===== src/rtl/ej32_pkg.sv =====
// Shared types and constants for the eJ32 image loader.
package ej32_pkg;

    typedef enum logic [2:0] {
        IDLE,
        LEN_LO,
        LEN_HI,
        DATA,
        CSUM,
        DONE,
        ERR
    } ldr_st_t;

    localparam logic [1:0] LDR_E_NONE = 2'd0;
    localparam logic [1:0] LDR_E_OVF  = 2'd1;
    localparam logic [1:0] LDR_E_CSUM = 2'd2;

endpackage


===== src/rtl/ej32_ldr_csum.sv =====
// 8-bit additive checksum accumulator; clear has priority over add.
// Sum reflects an added byte one cycle later; no backpressure.
module ej32_ldr_csum (
    input  logic       clk,
    input  logic       rst,
    input  logic       clr,
    input  logic       add,
    input  logic [7:0] din,
    output logic [7:0] sum
);

    always_ff @(posedge clk or negedge rst) begin
        if (!rst) begin
            sum <= 8'd0;
        end else if (clr) begin
            sum <= 8'd0;
        end else if (add) begin
            sum <= sum + din;
        end
    end

endmodule


===== src/rtl/ej32_rom_loader.sv =====
// Streams a length/payload/checksum framed image into the eJ32 image memory.
// Payload write one cycle after accept; s_ready is purely a function of state.
module ej32_rom_loader
    import ej32_pkg::*;
#(
    parameter  int ROM_SZ = 8192,
    parameter  int BASE_A = 0,
    localparam int MSZ    = $clog2(ROM_SZ)
) (
    input  logic           clk,
    input  logic           rst,
    input  logic           start,
    input  logic           s_valid,
    input  logic [7:0]     s_data,
    output logic           s_ready,
    output logic           mem_we,
    output logic [MSZ-1:0] mem_a,
    output logic [7:0]     mem_d,
    output logic           busy,
    output logic           done,
    output logic           err,
    output logic [1:0]     err_code,
    output logic [15:0]    wr_cnt
);

    localparam logic [16:0]    LEN_MAX = 17'(ROM_SZ - BASE_A);
    localparam logic [MSZ-1:0] A0      = MSZ'(BASE_A);

    ldr_st_t     st, st_nx;
    logic [15:0] len;
    logic [7:0]  sum;
    logic        xfer;
    logic        len_ovf;
    logic        last;
    logic        sum_clr;
    logic        sum_add;

    assign s_ready = (st == LEN_LO) || (st == LEN_HI) || (st == DATA) || (st == CSUM);
    assign xfer    = s_valid & s_ready;
    // Only meaningful in LEN_HI, where s_data carries the high length byte.
    assign len_ovf = {1'b0, s_data, len[7:0]} > LEN_MAX;
    assign last    = (wr_cnt + 16'd1) == len;
    assign sum_clr = (st == IDLE) && start;
    assign sum_add = (st == DATA) && xfer;

    ej32_ldr_csum u_csum (
        .clk (clk),
        .rst (rst),
        .clr (sum_clr),
        .add (sum_add),
        .din (s_data),
        .sum (sum)
    );

    always_ff @(posedge clk or negedge rst) begin
        if (!rst) begin
            st <= IDLE;
        end else begin
            st <= st_nx;
        end
    end

    always_comb begin
        st_nx = st;
        case (st)
            IDLE:   if (start) st_nx = LEN_LO;
            LEN_LO: if (xfer) st_nx = LEN_HI;
            LEN_HI: begin
                if (xfer) begin
                    if (len_ovf)                      st_nx = ERR;
                    else if ({s_data, len[7:0]} == 0) st_nx = CSUM;
                    else                              st_nx = DATA;
                end
            end
            DATA:   if (xfer && last) st_nx = CSUM;
            CSUM:   if (xfer) st_nx = (s_data == sum) ? DONE : ERR;
            DONE:   st_nx = IDLE;
            ERR:    st_nx = IDLE;
            default: st_nx = IDLE;
        endcase
    end

    always_ff @(posedge clk or negedge rst) begin
        if (!rst) begin
            busy     <= 1'b0;
            done     <= 1'b0;
            err      <= 1'b0;
            err_code <= LDR_E_NONE;
            wr_cnt   <= 16'd0;
            len      <= 16'd0;
            mem_we   <= 1'b0;
            mem_a    <= A0;
            mem_d    <= 8'd0;
        end else begin
            // Stays high through DONE/ERR so it falls together with the sticky flag.
            busy   <= (st_nx != IDLE);
            mem_we <= 1'b0;
            if (mem_we) begin
                mem_a <= mem_a + MSZ'(1);
            end
            case (st)
                IDLE: begin
                    if (start) begin
                        done     <= 1'b0;
                        err      <= 1'b0;
                        err_code <= LDR_E_NONE;
                        wr_cnt   <= 16'd0;
                        mem_a    <= A0;
                    end
                end
                LEN_LO: if (xfer) len[7:0] <= s_data;
                LEN_HI: begin
                    if (xfer) begin
                        len[15:8] <= s_data;
                        if (len_ovf) err_code <= LDR_E_OVF;
                    end
                end
                DATA: begin
                    if (xfer) begin
                        mem_we <= 1'b1;
                        mem_d  <= s_data;
                        wr_cnt <= wr_cnt + 16'd1;
                    end
                end
                CSUM: if (xfer && (s_data != sum)) err_code <= LDR_E_CSUM;
                DONE: done <= 1'b1;
                ERR:  err  <= 1'b1;
                default: ;
            endcase
        end
    end

endmodule


===== config.mk =====
export PLATFORM = ihp-sg13g2
export DESIGN_NAME = ej32_rom_loader
export DESIGN_NICKNAME = d
export VERILOG_FILES = /design/src/rtl/ej32_pkg.sv /design/src/rtl/ej32_ldr_csum.sv /design/src/rtl/ej32_rom_loader.sv
export SDC_FILE = /design/constraint.sdc
export NUM_CORES = 1
export LEC_CHECK = 0
export ABC_CLOCK_PERIOD_IN_PS = 3700
export BUFFER_PORTS_ARGS = -buffer_cell sg13g2_buf_2
export CORE_UTILIZATION = 40
export CTS_CLUSTER_SIZE = 6
export DETAILED_ROUTE_END_ITERATION = 10
export PLACE_DENSITY = 0.57
export SLEW_MARGIN = 15
export SYNTH_ARGS = -nofsm -noshare
export SYNTH_HDL_FRONTEND = slang
export SYNTH_SLANG_ARGS = --single-unit

===== constraint.sdc =====
create_clock -name clk -period 3.7 [get_ports clk]
set_input_delay 0.74 -clock clk [delete_from_list [all_inputs] [get_ports clk]]
set_output_delay 0.74 -clock clk [all_outputs]
set_load 0.01 [all_outputs]

==> impl_metrics.py, run 1 <==
metrics = {
    "run_status": {
        "outcome": "complete, but fails checks",
        "violations": "max-fanout violations",
    },
    "grt": {
        "grt_util_all_layers_pct": 6.60,
        "grt_pass1_vias": 3568,
        "overflow": 0,
        "antenna_found_initial": 0,
        "grt_pass1_wl_um": 23100,
        "grt_max_degree": 17,
    },
    "floorplanning": {
        "die_y_um": 174,
        "rows": 36,
        "core-area_mm2": 0.0188,
        "design.die.area_mm2": 0.0302,
        "io_pins": 56,
        "chipWidth_um": 174,
        "nWellTaps": 0,
        "initial_utilization_pct": 40.9,
    },
    "timing": {
        "tightest_slew_ns": 0.512,
        "rsz0062_at_grt": "false",
        "fmax_mhz": 490,
        "drv_slew": 0,
        "drv_fanout": 1,
        "tns_ns": 0,
        "slew-limit-headroom_pct": 79.6,
        "post-route-period-util_pct": 55.2,
        "hold_violations": 0,
        "fin_worst_skew_ns": 0.00543,
        "finalHoldWorstSlack_ns": 0.283,
        "timing.final.setup_violations": 0,
        "period_needed_ns": 2.04,
    },
    "finish": {
        "seq_area_mm2": 0.00343,
        "nFillCells": 1181,
        "layout_common_cells": "dfrbpq_1 (70), o21ai_1 (57), buf_2 (55)",
        "nets": 550,
        "final_util_pct": 44.4,
        "layout_commonest_cell": "dfrbpq_1",
        "syn2layout_area_growth_pct": 8.63,
        "antenna_cells": 0,
        "fin_area_mm2": 0.00836,
        "final_cells": 546,
        "drive_above_1_share_pct": 14.3,
        "multi_input_area_mm2": 0.00363,
    },
    "worst_setup_path": {
        "crit_chain": "and4_1, nand4_1, nor2_2, mux2_2, mux2_1, nor4_2, a21oi_2, nand3b_1",
        "critPathMaxFanout": 8,
        "crit_slowest_cell": "nand4_1",
        "r2r_start": "wr_cnt[2]",
        "critPathRequiredTime_ns": 3.91,
        "start_kind": "flip-flop",
        "end_kind": "flip-flop",
        "startpoint": "wr_cnt[2]",
        "crit_family": "simple AND/OR/NAND/NOR gates",
        "critPathBufInv": 0,
        "critical_path_class": "reg -> reg",
        "slowest_delay_ns": 0.41,
        "crit_arrival_ns": 2.25,
    },
    "place": {
        "place_area_mm2": 0.00791,
        "dp_hpwl_um": 10800,
        "numPlacedInstances": 519,
        "place_congestion": 0.489,
        "port_buffers": 55,
    },
    "yosys": {
        "syn-num-nets": 483,
        "synth_cell_types": 32,
        "yosysWarnings": 1,
        "yosysSeqAreaShare_pct": 44.6,
        "syn-cell-area_mm2": 0.00769,
        "synth.avg_cell_area_um2": 16.3,
        "postSynthCellCount": 471,
        "ys_ff_latch": 70,
    },
    "run": {
        "drv_cap": 0,
    },
    "hold_path": {
        "min_from": "mem_d[4]",
        "min_path_type": "reg -> reg",
    },
    "cts": {
        "clk_path_buf_depth": 2,
        "cts_resized": 0,
        "clock_latency_ns": 0.34,
        "htreeDepth": 4,
        "clock-sinks": 70,
        "cts_tree": "done",
        "cts_buffers": 17,
        "root_buffer": "buf_4",
        "clk_transition_reported_paths_ns": 0.03,
        "postCtsHoldBufs": 0,
        "cts_setup_buffers": 0,
    },
    "route": {
        "wl_per_cell_um": 26.2,
        "drtPass1Iterations": 4,
        "via_count": 3429,
        "drt_wl_total_um": 14300,
        "drt_iter0_drc": 175,
        "via_per_inst": 6.28,
        "drc": 0,
        "postRouteAntennaNets": 0,
    },
    "power": {
        "pwr_density_cell_mw_per_mm2": 326,
        "p_leak_nw": 687,
        "ir_worst_vdd_uv": 3650,
    },
}
==> synth_stat cells <==
| cell | instances | area share, % |
|---|---|---|
| nor2b_1 | 9 | 1.1 |
| nor2_2 | 2 | 0.28 |
| a21oi_2 | 1 | 0.19 |
| xnor2_1 | 35 | 6.6 |
| nor4_1 | 7 | 0.99 |
| nand3b_1 | 9 | 1.5 |
| and3_1 | 10 | 1.7 |
| nand3_1 | 14 | 1.7 |
| a221oi_1 | 4 | 0.75 |
| a21oi_1 | 17 | 2.0 |
| nand4_1 | 9 | 1.3 |
| nor4_2 | 1 | 0.28 |
| buf_1 | 26 | 2.5 |
| and2_1 | 8 | 0.94 |
| nor3_1 | 9 | 1.1 |
| and4_1 | 4 | 0.75 |
| buf_4 | 4 | 0.75 |
| dfrbpq_1 | 70 | 45 |
| nor2_1 | 35 | 3.3 |
| buf_2 | 3 | 0.35 |
| xor2_1 | 9 | 1.7 |
| nand2_1 | 50 | 4.7 |
| or2_1 | 1 | 0.12 |
| inv_1 | 14 | 0.99 |
| a22oi_1 | 8 | 1.1 |
| mux2_2 | 2 | 0.52 |
| buf_8 | 12 | 3.7 |
| nand2b_1 | 8 | 0.94 |
| o21ai_1 | 57 | 6.7 |
| mux2_1 | 23 | 5.4 |
| or3_1 | 3 | 0.50 |
| a21o_1 | 7 | 1.2 |
==> routing by layer <==
layer   vias up  share of wire, %  global-route usage, %  wire length, um
Metal4        0               1.2                      0              176
Metal2     1583                54                   16.6             7690
Metal5        -                 0                      0                0
Metal3       45                45                   10.5             6420
Metal1     1801                 -                      -                -
==> cell type report <==
type                            instances  share of cell area, %
Clock inverter                         10                  0.651
Multi-Input combinational cell        342                   43.5
Sequential cell                        70                   41.0
Clock buffer                           17                   4.69
Inverter                               14                  0.912
Timing Repair Buffer                   93                   9.27
==> worst register-to-register path, delay by kind of cell (launching register included) <==
kind | cells | stage delay [ns]
multiplexers | 2 | 0.35
flip-flops | 1 | 0.25
AND/OR/NAND/NOR | 5 | 1.21
AO/OA/AOI/OAI | 1 | 0.11
==> sequential cells by signal, summed over array words and instances (netlist names) <==
signal and cells:
u_csum.sum 8, mem_a 13, mem_we 1, wr_cnt 16
len 16, mem_d 8, st 3, err_code 2
err 1, busy 1, done 1
==> stage by stage <==
stage / power (mW) / setup WS [ns]
after floorplan: 2.00 / 1.78
after global placement: 2.17 / 1.54
after detailed placement: 2.18 / 1.51
after CTS: 2.75 / 1.61
after global routing: 2.88 / 1.47
final: 2.72 / 1.66
==> final timing paths <==
| path | endpoint | cells past startpoint | slack (ns) |
|---|---|---|---|
| max in group asynchronous | wr_cnt[15] | 4 | 2.23 |
| min in group asynchronous | mem_d[0] | 1 | 0.64 |
| setup reg to reg | busy | 8 | 1.66 |
| hold / removal | mem_d[4] | 2 | 0.28 |
| hold reg to reg | mem_d[4] | 2 | 0.28 |
| setup / recovery | busy | 8 | 1.66 |
==> where the power goes <==
group	switching [mW]	internal, mW
clock network	0.219	0.334
logic	0.370	0.340
registers	0.130	1.33
==> kinds of logic after synthesis <==
| group | share of synthesized area [%] |
|---|---|
| compound gates | 12.0 |
| xor+xnor | 8.30 |
| buf+inv | 8.23 |
| flops | 44.6 |
| mux | 5.94 |
| simple gates | 21.0 |
No activity file was read; power rests on OpenSTA's default activity.
==> run 2, diff against run 1 <==
--- a/config.mk
+++ b/config.mk
@@ -5,12 +5,13 @@
 export SDC_FILE = /design/constraint.sdc
 export NUM_CORES = 1
 export LEC_CHECK = 0
-export ABC_CLOCK_PERIOD_IN_PS = 3700
+export ABC_AREA = 1
+export ABC_CLOCK_PERIOD_IN_PS = 1730
 export BUFFER_PORTS_ARGS = -buffer_cell sg13g2_buf_2
 export CORE_UTILIZATION = 40
 export CTS_CLUSTER_SIZE = 6
 export DETAILED_ROUTE_END_ITERATION = 10
-export PLACE_DENSITY = 0.57
+export PLACE_DENSITY = 0.6
 export SLEW_MARGIN = 15
 export SYNTH_ARGS = -nofsm -noshare
 export SYNTH_HDL_FRONTEND = slang
==> constraint.sdc (replaced) <==
create_clock -name clk -period 1.73 [get_ports clk]
set_input_delay 0.346 -clock clk [delete_from_list [all_inputs] [get_ports clk]]
set_output_delay 0.346 -clock clk [all_outputs]
set_load 0.01 [all_outputs]
==> impl_metrics.py, run 2 <==
metrics = {
    "yosys": {
        "synth_cell_types": 23,
        "yosysWarnings": 1,
        "yosys.area_share.simple_pct": 29.4,
        "synth_mux_area_share_pct": 0,
        "synth_area_leader_cell": "dfrbpq_1",
        "synth-main-ff-cell": "dfrbpq_1",
        "yosysSeqAreaShare_pct": 51.1,
        "ys_ff_latch": 70,
        "syn-cell-area_mm2": 0.00671,
        "synth_comb_area_leader": "simple AND/OR/NAND/NOR gates",
        "synth_xor_area_share_pct": 3.24,
        "synthTopCellsByArea": "dfrbpq_1 (51%), nand2_1 (13%), o21ai_1 (8.0%)",
        "synth-compound-area-share_pct": 9.65,
        "syn-num-nets": 483,
        "synth_top_area_share_pct": 51.1,
        "synth_top_cells_by_count": "nand2_1 (124), dfrbpq_1 (70), inv_1 (64), o21ai_1 (59), nand3_1 (30)",
        "postSynthCellCount": 471,
        "synth.avg_cell_area_um2": 14.3,
        "yosysMostFrequentCell": "nand2_1",
    },
    "timing": {
        "post-route-period-util_pct": 104,
        "timing.final.setup_violations": 5,
        "drv_slew": 0,
        "tightest_slew_ns": 0.317,
        "fmax_mhz": 557,
        "fin_worst_skew_ns": 0.00667,
        "drv_fanout": 1,
        "slew-limit-headroom_pct": 87.4,
        "hold_violations": 0,
        "finalHoldWorstSlack_ns": 0.266,
        "rsz0062_at_grt": "true",
        "final.setup.worst_slack_ns": -0.0669,
        "period_needed_ns": 1.80,
    },
    "worst_setup_path": {
        "critPathRequiredTime_ns": 1.92,
        "end_kind": "flip-flop",
        "crit_arrival_ns": 1.99,
        "r2r_start": "wr_cnt[2]",
        "start_kind": "flip-flop",
        "critPathMaxFanout": 4,
        "startpoint": "wr_cnt[2]",
        "critical_path_class": "reg -> reg",
    },
    "finish": {
        "drive_above_1_share_pct": 19.6,
        "layout_commonest_cell": "nand2_1",
        "nets": 637,
        "layout_common_cells": "nand2_1 (109), buf_1 (83), dfrbpq_1 (65)",
        "antenna_cells": 0,
        "final_util_pct": 52.3,
        "nFillCells": 955,
        "largestRegisters": "len (16), wr_cnt (16), mem_a (13)",
        "syn2layout_area_growth_pct": 25.6,
        "fin_area_mm2": 0.00843,
    },
    "run_status": {
        "outcome": "complete, but fails checks",
        "violations": "max-fanout violations, negative setup slack",
    },
    "cts": {
        "cts_buffers": 17,
        "clk_transition_reported_paths_ns": 0.04,
        "root_buffer": "buf_4",
        "cts_tree": "done",
        "htreeDepth": 4,
        "clock-sinks": 70,
        "clk_path_buf_depth": 2,
        "clock_latency_ns": 0.33,
        "postCtsHoldBufs": 0,
    },
    "power": {
        "pwr-share-seq_pct": 54.5,
        "power.total_mw": 5.52,
        "sw_frac_of_total_pct": 25.9,
        "p_leak_nw": 520,
        "pwr_density_cell_mw_per_mm2": 655,
        "p_int_mw": 4.09,
        "switchingPower_mw": 1.43,
        "clkPwrFrac_pct": 22.1,
        "ir_worst_vdd_uv": 8510,
        "power_frac_comb_pct": 23.3,
    },
    "grt": {
        "grt_pass1_vias": 3532,
        "grt_pass1_wl_um": 21700,
        "grt_util_all_layers_pct": 7.00,
        "antenna_found_initial": 0,
        "overflow": 0,
        "grt_max_degree": 17,
    },
    "floorplanning": {
        "chipWidth_um": 165,
        "die_y_um": 165,
        "nWellTaps": 0,
        "core-area_mm2": 0.0161,
        "rows": 33,
        "initial_utilization_pct": 41.7,
        "design.die.area_mm2": 0.0271,
        "io_pins": 56,
    },
    "route": {
        "wl_metal3_um": 5890,
        "highest_layer": "Metal5",
        "postRouteAntennaNets": 0,
        "via_per_inst": 5.53,
        "drc": 0,
        "wl_per_cell_um": 21.4,
        "drt_wl_total_um": 13600,
        "drtPass1Iterations": 4,
        "drt-metal2-wl_um": 7380,
        "metal4WireLength_um": 345,
        "drt_iter0_drc": 187,
        "via_count": 3526,
    },
    "place": {
        "port_buffers": 55,
        "place_congestion": 0.469,
        "dp_slack_ns": -0.0624,
        "dp_hpwl_um": 10400,
        "place_area_mm2": 0.00773,
    },
    "run": {
        "drv_cap": 0,
    },
    "hold_path": {
        "min_path_type": "in -> async",
    },
}
==> run 2: cells by family (layout without fill, tap and decap cells) <==
kind of cell | after synthesis | count (layout)
simple gates | 242 | 242
compound gates | 70 | 70
buf+inv | 74 | 241
flops | 70 | 70
xor+xnor | 15 | 15
==> run 2: metal layers <==
metal   GRT usage (%)  up-vias
Metal4          0.237        2
Metal2           17.2     1574
Metal5              0        -
Metal1              -     1893
Metal3           11.2       57
==> run 2: power by group through the flow <==
stage               clock network, mW  registers, mW  logic, mW
CTS                              1.24           3.01       1.29
finish                           1.22           3.01       1.29
global route                     1.32           3.05       1.44
floorplan                           0           3.01      0.779
global placement                    0           3.02       1.24
detailed placement                  0           3.03       1.28
==> run 2: worst max-delay path: stages (launching register included) <==
cell	delay (ns)
dfrbpq_2	0.24
inv_8	0.03
nor3_2	0.12
nand4_1	0.11
buf_2	0.12
nor3_2	0.10
nand3_1	0.13
nor3_2	0.11
nand3_1	0.10
buf_4	0.11
nand2_2	0.04
buf_1	0.07
buf_1	0.07
buf_2	0.07
buf_1	0.06
buf_1	0.06
nand3_1	0.06
o21ai_1	0.05
==> run 2: repair_timing <==
item,CTS,global route
setup endpoints to repair,5,8
resized for setup,10,30
setup buffers,8,4
hold endpoints to repair,0,0
pin swaps,1,8
==> run 2: through the flow <==
step	TNS [ns]	instances
2_1_floorplan	0	471
3_3_place_gp	-0.0186	594
3_5_place_dp	-0.238	594
4_1_cts	-0.0584	634
5_1_grt	-1.11	638
6_report	-0.245	638
==> run 2: path summary, 6_finish.rpt <==
check                                endpoint  slack [ns]  cells past startpoint
min in group clk                       len[0]        0.28                      3
max in group asynchronous       u_csum.sum[5]        1.03                      3
worst min-delay path                   len[2]        0.27                      1
worst max register to register     wr_cnt[15]       -0.07                     17
worst max-delay path               wr_cnt[15]       -0.07                     17
worst min register to register       mem_d[5]        0.29                      2
==> run 2: final cells by class <==
class	count	area, um^2	area share [%]
Clock buffer	22	428	5.08
Clock inverter	10	54.4	0.646
Inverter	66	399	4.74
Multi-Input combinational cell	327	2910	34.6
Sequential cell	70	3440	40.8
Timing Repair Buffer	143	1200	14.2
==> run 3, diff against run 2 <==
--- a/config.mk
+++ b/config.mk
@@ -8,10 +8,12 @@
 export ABC_AREA = 1
 export ABC_CLOCK_PERIOD_IN_PS = 1730
 export BUFFER_PORTS_ARGS = -buffer_cell sg13g2_buf_2
-export CORE_UTILIZATION = 40
+export CAP_MARGIN = 20
+export CORE_UTILIZATION = 23
+export CTS_BUF_LIST = sg13g2_buf_2 sg13g2_buf_4 sg13g2_buf_8
 export CTS_CLUSTER_SIZE = 6
 export DETAILED_ROUTE_END_ITERATION = 10
-export PLACE_DENSITY = 0.6
+export PLACE_DENSITY = 0.38
 export SLEW_MARGIN = 15
 export SYNTH_ARGS = -nofsm -noshare
 export SYNTH_HDL_FRONTEND = slang
==> impl_metrics.py, run 3 (synthesis gave the netlist of run 2 again) <==
metrics = {
    "power": {
        "p_leak_nw": 1270,
        "p_int_mw": 4.09,
        "pwr-share-seq_pct": 54.4,
        "ir_worst_vdd_uv": 7020,
        "pwr_density_cell_mw_per_mm2": 654,
        "power_frac_comb_pct": 23.7,
        "sw_frac_of_total_pct": 26.3,
        "switchingPower_mw": 1.46,
        "clkPwrFrac_pct": 21.9,
        "power.total_mw": 5.54,
    },
    "grt": {
        "overflow": 0,
        "grt_max_degree": 17,
        "antenna_found_initial": 0,
        "grt_pass1_vias": 3654,
        "grt_pass1_wl_um": 23500,
        "grt_util_all_layers_pct": 5.01,
    },
    "floorplanning": {
        "nWellTaps": 0,
        "design.die.area_mm2": 0.0424,
        "chipWidth_um": 206,
        "core-area_mm2": 0.0283,
        "io_pins": 56,
        "die_y_um": 206,
        "rows": 44,
        "initial_utilization_pct": 23.7,
    },
    "finish": {
        "seq_area_mm2": 0.00344,
        "layout_common_cells": "nand2_1 (110), buf_1 (89), buf_2 (66)",
        "antenna_cells": 0,
        "nets": 650,
        "drive_above_1_share_pct": 20.1,
        "final_util_pct": 29.9,
        "largestRegisters": "len (16), wr_cnt (16), mem_a (13)",
        "multi_input_area_mm2": 0.00293,
        "fin_area_mm2": 0.00848,
        "nFillCells": 1980,
        "syn2layout_area_growth_pct": 26.3,
        "layout_commonest_cell": "nand2_1",
    },
    "route": {
        "drt_iter0_drc": 131,
        "drtPass1Iterations": 4,
        "via_per_inst": 5.28,
        "postRouteAntennaNets": 0,
        "via_count": 3413,
        "wl_per_cell_um": 23.1,
        "drc": 0,
        "drt_wl_total_um": 14900,
    },
    "cts": {
        "clk_path_buf_depth": 2,
        "clock-sinks": 70,
        "cts_tree": "done",
        "postCtsHoldBufs": 0,
        "root_buffer": "buf_8",
        "clock_latency_ns": 0.23,
        "cts_buffers": 17,
        "htreeDepth": 4,
        "clk_transition_reported_paths_ns": 0.03,
    },
    "hold_path": {
        "min_path_type": "reg -> reg",
        "min_to": "mem_d[3]",
        "hold_depth": 2,
        "min_from": "mem_d[3]",
    },
    "timing": {
        "drv_fanout": 1,
        "rsz0062_at_grt": "true",
        "post-route-period-util_pct": 105,
        "fmax_mhz": 552,
        "fin_worst_skew_ns": 0.00540,
        "finalHoldWorstSlack_ns": 0.291,
        "timing.final.setup_violations": 4,
        "period_needed_ns": 1.81,
        "slew-limit-headroom_pct": 90.0,
        "hold_violations": 0,
        "final.setup.worst_slack_ns": -0.0808,
        "tightest_slew_ns": 0.251,
        "drv_slew": 0,
    },
    "worst_setup_path": {
        "critPathMaxFanout": 4,
        "r2r_end": "busy",
        "critical_path_class": "reg -> reg",
        "reg2reg_depth": 17,
        "critPathRequiredTime_ns": 1.84,
        "start_kind": "flip-flop",
        "r2r_start": "wr_cnt[0]",
        "crit_arrival_ns": 1.93,
        "crit_chain": "nand2_2, nor3_2, nand4_1, buf_2, nor3_2, nand3_1, buf_1, nor3_2, nand3_1, buf_4, nand2_1, nand3_1, nand2_2, nand4_1, buf_2, a21oi_2, nand2_2",
        "reg2reg_slack_ns": -0.08,
        "critPathBufInv": 4,
        "end_kind": "flip-flop",
        "crit_slowest_cell": "dfrbpq_2",
        "slowest_delay_ns": 0.20,
        "crit_family": "simple AND/OR/NAND/NOR gates",
    },
    "run_status": {
        "violations": "max-fanout violations, negative setup slack",
        "outcome": "complete, but fails checks",
    },
    "run": {
        "drv_cap": 0,
    },
    "place": {
        "port_buffers": 55,
        "dp_hpwl_um": 11700,
        "place_area_mm2": 0.00781,
        "place_congestion": 0.472,
    },
}
[run 3: cell type report]
class	instances	area share, %
inverters	66	4.64
flip-flops and latches	70	40.6
clock inverters	10	0.642
clock buffers	17	4.73
multi-input cells	327	34.5
repair buffers	156	14.9
[run 3: per-stage QoR]
step | instances | TNS [ns] | setup slack, ns
after floorplan | 471 | 0 | 0.0221
after global placement | 607 | -0.329 | -0.108
after detailed placement | 607 | -0.474 | -0.143
after CTS | 639 | -0.224 | -0.0638
after global routing | 646 | -1.10 | -0.286
final | 646 | -0.233 | -0.0808
[run 3: per-layer routing]
metal	track usage (%)	part of all wire (%)	wire, um	vias to the layer above
Metal2	11.5	52	7720	1493
Metal5	0	0	0	-
Metal1	-	-	-	1910
Metal4	0	0.40	59	0
Metal3	8.80	48	7150	10
[run 3: power groups by stage]
stage / sequential (mW) / clock, mW / combinational, mW
floorplan: 3.01 / 0 / 0.779
global placement: 3.03 / 0 / 1.30
detailed placement: 3.04 / 0 / 1.30
CTS: 3.02 / 1.25 / 1.31
global route: 3.06 / 1.32 / 1.50
finish: 3.01 / 1.21 / 1.32
[run 3: worst max-delay path by stage]
stage           end       from  depth (start not counted)  slack [ns]
6_report       busy  wr_cnt[0]                         17       -0.08
2_1_floorplan  busy  wr_cnt[2]                         13        0.02
4_1_cts        busy  wr_cnt[0]                         16       -0.06
3_5_place_dp   busy  wr_cnt[2]                         13       -0.14
3_3_place_gp   busy  wr_cnt[2]                         16       -0.11
5_1_grt        busy  wr_cnt[0]                         17       -0.29
[run 3: worst register-to-register path, delay by kind of cell, from the launching register on]
kind,cells,stage delay (ns)
AO/OA/AOI/OAI,1,0.07
flip-flops,1,0.20
buffers and inverters,4,0.42
AND/OR/NAND/NOR,12,1.00
[run 3: timing repair]
| action | 4_1_cts | 5_1_grt |
|---|---|---|
| setup buffers | 5 | 7 |
| pin swaps | 2 | 6 |
| gates resized for setup | 10 | 27 |
| endpoints found under the setup margin | 5 | 7 |
